`src/rtl/kd_tree_pkg.sv`:
```
// kd_tree_pkg: bus widths, tree command encodings and sequencer states shared by the sequencer and tree nodes
package kd_tree_pkg;
  localparam int COMMAND_SIZE = 5;
  localparam int DATA_SIZE = 24;
  localparam int AXIS_SIZE = 2;
  localparam logic [4:0] CMD_NOP = 5'h00;
  localparam logic [4:0] CMD_RST = 5'h1F;
  localparam logic [4:0] CMD_RST_DONE = 5'h1E;
  localparam logic [4:0] CMD_CENTER_FILL = 5'h01;
  localparam logic [4:0] CMD_CENTER_FILL_DONE = 5'h05;
  localparam logic [4:0] CMD_CONFIGURE_SORT_AXIS = 5'h02;
  localparam logic [4:0] CMD_CONFIGURE_SORT_AXIS_DONE = 5'h07;
  localparam logic [4:0] CMD_START_SORTING = 5'h09;
  localparam logic [4:0] CMD_READY_TO_SORT = 5'h0A;
  localparam logic [4:0] CMD_VALID_SORT = 5'h0F;
  typedef enum logic [2:0] {IDLE, TREE_RST, FILL, CONFIG, SORT, FINISH, ERR} seq_state_e;
endpackage

```
`src/rtl/phase_timer.sv`:
```
// phase_timer: counts cycles spent in the current phase and flags when TIMEOUT cycles have elapsed
// ports: clk, rst (sync, active-high); clear restarts the count at 0; expire is high in the TIMEOUT-th cycle
module phase_timer #(
  parameter int TIMEOUT = 1023
) (
  input  logic clk,
  input  logic rst,
  input  logic clear,
  output logic expire
);
  logic [15:0] count;
  always_ff @(posedge clk)
    count <= (rst || clear) ? '0 : (count == '1 ? count : count + 16'd1);
  assign expire = count >= 16'(TIMEOUT - 1);
endmodule

```
`src/rtl/tree_sequencer.sv`:
```
// tree_sequencer: drives a kd-tree root through reset, center fill, axis configuration and sort
// ports: clk, rst (sync, active-high); start pulse and axis begin a pass; center_data/valid/ready load centers;
//        command/data_to_root are registered commands into the root, command/data_from_root its replies;
//        busy while a phase runs, done pulses at completion, error after a phase timeout, root_center from valid_sort
module tree_sequencer #(
  parameter int COMMAND_SIZE = kd_tree_pkg::COMMAND_SIZE,
  parameter int DATA_SIZE = kd_tree_pkg::DATA_SIZE,
  parameter int AXIS_SIZE = kd_tree_pkg::AXIS_SIZE,
  parameter int TIMEOUT = 1023
) (
  input  logic                    clk,
  input  logic                    rst,
  input  logic                    start,
  input  logic [AXIS_SIZE-1:0]    axis,
  input  logic [DATA_SIZE-1:0]    center_data,
  input  logic                    center_valid,
  output logic                    center_ready,
  output logic [COMMAND_SIZE-1:0] command_to_root,
  output logic [DATA_SIZE-1:0]    data_to_root,
  input  logic [COMMAND_SIZE-1:0] command_from_root,
  input  logic [DATA_SIZE-1:0]    data_from_root,
  output logic                    busy,
  output logic                    done,
  output logic                    error,
  output logic [DATA_SIZE-1:0]    root_center
);
  import kd_tree_pkg::*;
  localparam logic [COMMAND_SIZE-1:0] C_NOP = COMMAND_SIZE'(CMD_NOP);
  localparam logic [COMMAND_SIZE-1:0] C_RST = COMMAND_SIZE'(CMD_RST);
  localparam logic [COMMAND_SIZE-1:0] C_RST_DONE = COMMAND_SIZE'(CMD_RST_DONE);
  localparam logic [COMMAND_SIZE-1:0] C_FILL = COMMAND_SIZE'(CMD_CENTER_FILL);
  localparam logic [COMMAND_SIZE-1:0] C_FILL_DONE = COMMAND_SIZE'(CMD_CENTER_FILL_DONE);
  localparam logic [COMMAND_SIZE-1:0] C_AXIS = COMMAND_SIZE'(CMD_CONFIGURE_SORT_AXIS);
  localparam logic [COMMAND_SIZE-1:0] C_AXIS_DONE = COMMAND_SIZE'(CMD_CONFIGURE_SORT_AXIS_DONE);
  localparam logic [COMMAND_SIZE-1:0] C_SORT = COMMAND_SIZE'(CMD_START_SORTING);
  localparam logic [COMMAND_SIZE-1:0] C_VALID = COMMAND_SIZE'(CMD_VALID_SORT);
  seq_state_e state;
  logic sent, expire, phase_done;
  assign busy = state inside {TREE_RST, FILL, CONFIG, SORT};
  assign done = state == FINISH;
  assign error = state == ERR;
  // a root reply ending the current phase; checked ahead of expire so a reply in the timeout cycle wins
  assign phase_done = (state == TREE_RST && command_from_root == C_RST_DONE) ||
                      (state == FILL && command_from_root == C_FILL_DONE) ||
                      (state == CONFIG && command_from_root == C_AXIS_DONE) ||
                      (state == SORT && command_from_root == C_VALID);
  // gated by rst so nothing is consumed in the cycle a reset aborts the pass
  assign center_ready = !rst && state == FILL && center_valid && command_from_root != C_FILL_DONE;
  phase_timer #(.TIMEOUT(TIMEOUT)) u_timer (
    .clk(clk),
    .rst(rst),
    .clear(!busy || phase_done || expire),
    .expire(expire)
  );
  always_ff @(posedge clk)
    if (rst) begin
      state <= IDLE;
      command_to_root <= C_NOP;
      data_to_root <= '0;
      root_center <= '0;
      sent <= 1'b0;
    end else begin
      command_to_root <= C_NOP;
      data_to_root <= '0;
      case (state)
        IDLE, ERR: state <= start ? TREE_RST : state;
        TREE_RST: begin
          command_to_root <= C_RST;
          state <= phase_done ? FILL : expire ? ERR : TREE_RST;
        end
        FILL: begin
          command_to_root <= center_ready ? C_FILL : C_NOP;
          data_to_root <= center_ready ? center_data : '0;
          state <= phase_done ? CONFIG : expire ? ERR : FILL;
        end
        CONFIG: begin
          command_to_root <= C_AXIS;
          data_to_root <= DATA_SIZE'(axis);
          sent <= 1'b0;
          state <= phase_done ? SORT : expire ? ERR : CONFIG;
        end
        SORT: begin
          command_to_root <= sent ? C_NOP : C_SORT;
          data_to_root <= sent ? '0 : DATA_SIZE'(axis);
          sent <= 1'b1;
          root_center <= phase_done ? data_from_root : root_center;
          state <= phase_done ? FINISH : expire ? ERR : SORT;
        end
        default: state <= IDLE;
      endcase
    end
endmodule
```
`config.mk`:
```
export PLATFORM = asap7
export DESIGN_NAME = tree_sequencer
export DESIGN_NICKNAME = d
export VERILOG_FILES = /design/src/rtl/kd_tree_pkg.sv /design/src/rtl/phase_timer.sv /design/src/rtl/tree_sequencer.sv
export SDC_FILE = /design/constraint.sdc
export NUM_CORES = 1
export LEC_CHECK = 0
export BUFFER_PORTS_ARGS = -buffer_cell BUFx2_ASAP7_75t_R
export CAP_MARGIN = 30
export CORE_MARGIN = 1
export CORE_UTILIZATION = 55
export CORNER = TC
export CTS_BUF_LIST = BUFx4_ASAP7_75t_R BUFx8_ASAP7_75t_R BUFx16f_ASAP7_75t_R
export DETAILED_ROUTE_END_ITERATION = 8
export PLACE_DENSITY = 0.92
export SLEW_MARGIN = 20
export SYNTH_ARGS = -nofsm -noshare
export SYNTH_HDL_FRONTEND = slang
export SYNTH_SLANG_ARGS = --single-unit
```
`constraint.sdc`:
```
# times in ps, capacitances in fF
create_clock -name clk -period 445 [get_ports clk]
set_input_delay 66.75 -clock clk [delete_from_list [all_inputs] [get_ports clk]]
set_output_delay 66.75 -clock clk [all_outputs]
set_load 2 [all_outputs]
```
==> impl_results.md, run 1 <==
* N_diodes at 0
* Die height at 10.73 um
* Max-slew violations at 0
* Die W at 10.73 um
* # rows at 32
* Crit-path max FO at 26
* Setup Viol. Count Final at 0
* Hold Path Class: primary input to flop
* Sink Count at 72
* WS Path Type: flop to primary output
* Max cap viols at 0
* R2R Setup Slk at 94 ps
* Initial Util at 55.86%
* Post-CTS resize count at 0
* Post-Syn Instances at 309
* Port buffer count at 115
* Area taken by flip-flops and latches at 21.00 sq um
* Core ar. at 75.12 sq um
* Rel. slew slack at 54.52%
* Layout Nets at 486
* Hold_buf cts at 0
* Setup crit start kind: flop
* Total CTS buffers at 9
* GP Congestion at 0.5390
* Post-Syn Area at 41.96 sq um
* RSZ-0062 raised after global routing: no
* Top-count cell post-synth: DFFHQNx1
* Grt total ovfl at 0
* Final Worst Setup Slack at 61.07 ps
* Sequential area share after synthesis at 50.03%
* CTS root buffer: BUFx4
* Yosys cell types at 39
* Dpl hpwl at 605 um
* Routed WL at 769 um
* Average wire per standard cell at 1.550 um
* Leakage power total at 52.64 nW
* Total Routing Usage GR at 8.455%
* Final-report hold violation count at 0
* F_max at 2605 MHz
* FF+latch count, synth at 72
* CTS tree: built
* Setup bufs post-CTS at 0
* Biggest area consumer among synthesized cells: DFFHQNx1
* Clk buf depth at 2
* Area contributors post-synth: DFFHQNx1, OA211x2, NAND2x1
* Critical path arrival at 317 ps
* Die area at 115.2 sq um
* Largest net degree at the start of global routing at 50
* Multi-input logic area at 16.78 sq um
* Pre-CTS setup slack at 89.40 ps
* Remaining DRCs at 0
* Clock-pin slew on the worst setup and hold paths at 24 ps
* Worst VDD drop at 2.468 mV
* Fin crit share at 86.28%
* Num ports at 116
* Skew-Pair Late Insertion Delay at 62 ps
* Fin Clk Skew at 3.926 ps
* Layout area overhead at 27.31%
* 1st-iter DRT viols at 63
* Asr flop ratio synth at 0%
* Final-layout fill cell count at 386
* Pre-antenna DRT Iters at 3
* ANT nets after route at 0
* Worst-Margin Slew at 145.5 ps
* CP Data Required Time at 378 ps
* Vias in the first global route at 2,871
* Via Count at 2,902
* Power per standard cell area at 9105 mW/mm^2
* Htree depth at 3
* Critical Path End Type: primary output
* Status: complete, no violations
* Layout cell share with drive strength beyond 1 at 51.16%
* Global-route wire length before repair at 1237 um
* Routed vias/inst at 5.851
* Period minus WS final at 383.9 ps
* Synth Flop Type: DFFHQNx1
* Synth cell count leaders: DFFHQNx1, INVx1, NAND2x1
* YS warnings at 1
* Setup_tns at 0 ps
* Yosys top cell area share at 50.03%
* Avg Synthesized Cell Area at 0.1358 sq um
## kinds of logic after synthesis
kind of cell / Yosys count / share of synthesized area [%]
simple gates: 106 / 24.95
buf+inv: 77 / 9.868
flops: 72 / 50.03
compound gates: 47 / 12.65
xor+xnor: 6 / 2.397
other cells: 1 / 0.1042
## state kept, by name (all words and copies together), names as in the netlist
register and cells:
command_to_root 4, data_to_root 24, root_center 24, sent 1, state 3, u_timer.count 16
## area by class of cell
type / count / area share [%]
Timing Repair Buffer: 117 / 16.02
Clock inverter: 5 / 1.092
Tap cell: 64 / 3.493
Inverter: 62 / 5.267
Sequential cell: 72 / 39.30
Multi-Input combinational cell: 159 / 31.41
Clock buffer: 11 / 2.920
Tie cell: 6 / 0.4913
## cells in the final DEF (no fill, tap or decap), drive strengths merged
| cell type | Yosys | layout |
|---|---|---|
| XOR2 | 4 | 4 |
| AND2 | 34 | 34 |
| OR2 | 2 | 2 |
| AO32 | 1 | 1 |
| DFFHQN | 72 | 72 |
| AND3 | 12 | 12 |
| NOR2 | 4 | 4 |
| BUF | 15 | 128 |
| OAI21 | 3 | 3 |
| OR4 | 8 | 8 |
| AO221 | 1 | 1 |
| INV | 62 | 66 |
| AND5 | 1 | 1 |
| CKINVDC | 0 | 1 |
| OR3 | 4 | 4 |
| OA21 | 4 | 4 |
| AOI21 | 2 | 2 |
| TIELO | 1 | 6 |
| AND4 | 2 | 2 |
| OR5 | 4 | 4 |
| NAND2 | 35 | 35 |
| AO21 | 6 | 6 |
| AO22 | 2 | 2 |
| XNOR2 | 2 | 2 |
| OA211 | 28 | 28 |
## worst max-delay path: stages, from the launching register on
cell and delay (ps):
DFFHQNx1 80, INVx2 34, AND5x1 44, OA21x2 53
BUFx2 37
## final timing paths
check | startpoint | endpoint | cells after the start
worst max register to register | state[0] | state[0] | 7
worst max-delay path | state[1] | center_ready | 4
worst min register to register | u_timer.count[9] | u_timer.count[9] | 2
worst min-delay path | rst | state[1] | 2
## per-layer routing
metal	wire, um	GRT usage, %
M6	0	0
M2	257	17.27
M3	343	15.48
M4	99	3.730
M7	0	0
M5	69	5.553
## per-stage QoR
stage / cell area (sq um) / power (mW) / std cells / hold slack (ps) / util (%)
2_1_floorplan: 42.18 / 0.3266 / 314 / 65.24 / -
3_3_place_gp: 51.28 / 0.3493 / 480 / 67.24 / 68.26
3_5_place_dp: 51.28 / 0.3516 / 480 / 68.07 / 68.26
4_1_cts: 53.42 / 0.4876 / 496 / 19.02 / 71.12
5_1_grt: 53.42 / 0.4989 / 496 / 17.26 / 71.12
6_report: 53.42 / 0.4864 / 496 / 19.44 / 71.12
## power by group
| group | switching [mW] | leakage, nW | internal [mW] |
|---|---|---|---|
| combinational | 0.0554 | 34.3 | 0.0610 |
| sequential | 0.0147 | 15.9 | 0.212 |
| clock | 0.0716 | 2.50 | 0.0712 |
| total | 0.142 | 52.6 | 0.345 |
Power figures use the tool's default switching activity.
==> run 2: changes to the inputs <==
--- a/config.mk
+++ b/config.mk
@@ -10,7 +10,6 @@
 export CORE_MARGIN = 1
 export CORE_UTILIZATION = 55
 export CORNER = TC
-export CTS_BUF_LIST = BUFx4_ASAP7_75t_R BUFx8_ASAP7_75t_R BUFx16f_ASAP7_75t_R
 export DETAILED_ROUTE_END_ITERATION = 8
 export PLACE_DENSITY = 0.92
 export SLEW_MARGIN = 20
==> impl_results.md, run 2 (same netlist as run 1, synthesis figures left out) <==
* Status: complete, no violations (unchanged)
* Wire length on M3 at 354 um (was 343 um)
* Setup Viol. Count Final at 0 (unchanged)
* Multi-input logic area at 16.78 sq um (unchanged)
* Pre-antenna DRT Iters at 4 (was 3)
* Total CTS buffers at 9 (unchanged)
* Global-route wire length before repair at 1252 um (was 1237 um)
* ANT nets after route at 0 (unchanged)
* Crit path max-delay family: flip-flops (unchanged)
* Crit-path max FO at 26 (unchanged)
* F_max at 2568 MHz (was 2605 MHz)
* Routed WL at 780 um (was 769 um)
* Area taken by flip-flops and latches at 21.00 sq um (unchanged)
* Reg2reg end: state[0] (unchanged)
* Layout area overhead at 27.94% (was 27.31%)
* Power per standard cell area at 9354 mW/mm^2 (was 9105 mW/mm^2)
* Cells after DPL at 480 (unchanged)
* RSZ-0062 raised after global routing: no (unchanged)
* Largest regs: data_to_root (24), root_center (24), u_timer.count (16) (unchanged)
* M2 WL at 260 um (was 257 um)
* Final-report hold violation count at 0 (unchanged)
* Grt total ovfl at 0 (unchanged)
* Setup_tns at 0 ps (unchanged)
* Dpl hpwl at 605 um (unchanged)
* CTS tree: built (unchanged)
* Die W at 10.73 um (unchanged)
* Critical Path End: center_ready (unchanged)
* Fin crit share at 87.52% (was 86.28%)
* Routed vias/inst at 5.905 (was 5.851)
* Clk buf depth at 2 (unchanged)
* Worst VDD drop at 2.712 mV (was 2.468 mV)
* Commonest non-fill, non-tap cell in the layout: BUFx2 (unchanged)
* GP Congestion at 0.5390 (unchanged)
* Worst-Margin Slew at 144.6 ps (was 145.5 ps)
* Rel. slew slack at 54.83% (was 54.52%)
* Setup bufs post-CTS at 0 (unchanged)
* Vias in the first global route at 2,880 (was 2,871)
* Port buffer count at 115 (unchanged)
* Core ar. at 75.12 sq um (unchanged)
* Via Count at 2,929 (was 2,902)
* Layout cell share with drive strength beyond 1 at 51.16% (unchanged)
* Crit path cell chain: INVx2, AND5x1, OA21x2, BUFx2 (unchanged)
* Period minus WS final at 389.5 ps (was 383.9 ps)
* Largest stage delay on the critical path at 84 ps (was 80 ps)
* R2R Setup Slk at 90 ps (was 94 ps)
* Most frequent cells in the layout: BUFx2, DFFHQNx1, INVx1 (unchanged)
* Num ports at 116 (unchanged)
* Skew-Pair Late Insertion Delay at 65 ps (was 62 ps)
* Layout Nets at 486 (unchanged)
* CP Data Required Time at 378 ps (about the same)
* # rows at 32 (unchanged)
* FF-to-FF Start: state[0] (unchanged)
* Worst Setup SP: state[1] (unchanged)
* Final-layout fill cell count at 366 (was 386)
* Max cap viols at 0 (unchanged)
* Reg2Reg Depth at 7 (unchanged)
* Die area at 115.2 sq um (unchanged)
* Critical path arrival at 323 ps (was 317 ps)
* Slowest CP cell: DFFHQNx1 (unchanged)
* Initial Util at 55.86% (unchanged)
* N_diodes at 0 (unchanged)
* Setup crit start kind: flop (unchanged)
* Wire length on M4 at 101 um (was 99 um)
* Number of standard cells in the final layout excluding fillers at 496 (unchanged)
* 1st-iter DRT viols at 69 (was 63)
* Max-slew violations at 0 (unchanged)
* Sink Count at 72 (unchanged)
* Hold Path Class: primary input to flop (unchanged)
* Post-CTS resize count at 0 (unchanged)
* CTS root buffer: BUFx2 (was BUFx4)
* Clock-pin slew on the worst setup and hold paths at 38 ps (was 24 ps)
* Remaining DRCs at 0 (unchanged)
* Critical Path End Type: primary output (unchanged)
* Largest net degree at the start of global routing at 50 (unchanged)
* Fin Clk Skew at 5.567 ps (was 3.926 ps)
* Hold_buf cts at 0 (unchanged)
* WS Path Type: flop to primary output (unchanged)
* Critical Path Stages at 4 (unchanged)
* Leakage power total at 53.10 nW (was 52.64 nW)
* Htree depth at 3 (unchanged)
* Average wire per standard cell at 1.573 um (was 1.550 um)
* CP bufs+invs at 2 (unchanged)
* Total Routing Usage GR at 8.582% (was 8.455%)
* Die height at 10.73 um (unchanged)
## run 2: cell count changes in the layout (fill, tap and decap cells not counted), sizes merged
cell / change
INV: -2
BUF: +2
## run 2: worst reg2reg max path, delay by kind of cell (launching register included)
kind                   cells  stage delay, ps
AO/OA/AOI/OAI              2              59
buffers and inverters      1              59
flip-flops                 1              95
AND/OR/NAND/NOR            4             135
## run 2: area by class of cell
type | count | area share, %
sequential | 72 | 39.11
multi-input combinational | 159 | 31.26
timing repair buffer | 117 | 15.94
inverter | 62 | 5.242
clock buffer | 13 | 3.612
tap | 64 | 3.476
clock inverter | 3 | 0.8691
tie | 6 | 0.4889
## run 2: where the power goes
group | leakage, nW | internal [mW] | switching [mW]
sequential | 15.9 | 0.212 | 0.0146
clock | 2.96 | 0.0869 | 0.0724
combinational | 34.3 | 0.0610 | 0.0553
total | 53.1 | 0.360 | 0.142
## run 2: worst min-delay path by stage
stage / from / endpoint / cells after the start
5_1_grt: center_data[13] / data_to_root[13] / 2
4_1_cts: rst / state[1] / 2
3_5_place_dp: u_timer.count[9] / u_timer.count[9] / 2
2_1_floorplan: u_timer.count[9] / u_timer.count[9] / 2
3_3_place_gp: u_timer.count[9] / u_timer.count[9] / 2
6_report: rst / state[1] / 2
## run 2: routing by layer
metal	track usage [%]	part of all wire, %	vias to the layer above
M7	0	0	-
M6	0	0	0
M5	5.032	8.1	2
M4	4.268	13	75
M3	15.75	45	192
M2	17.58	33	1451
M1	-	-	1209
## run 2: metrics by stage
step	util [%]	hold WS (ps)	cell area (sq um)	setup WS (ps)	total power, mW
after global placement	68.26	67.24	51.28	94.66	0.3493
after detailed placement	68.26	68.07	51.28	89.40	0.3516
after floorplan	-	65.24	42.18	158.7	0.3266
after CTS	71.47	11.91	53.68	53.21	0.5028
final	71.47	12.53	53.68	55.52	0.5022
after global routing	71.47	6.871	53.68	37.88	0.5146
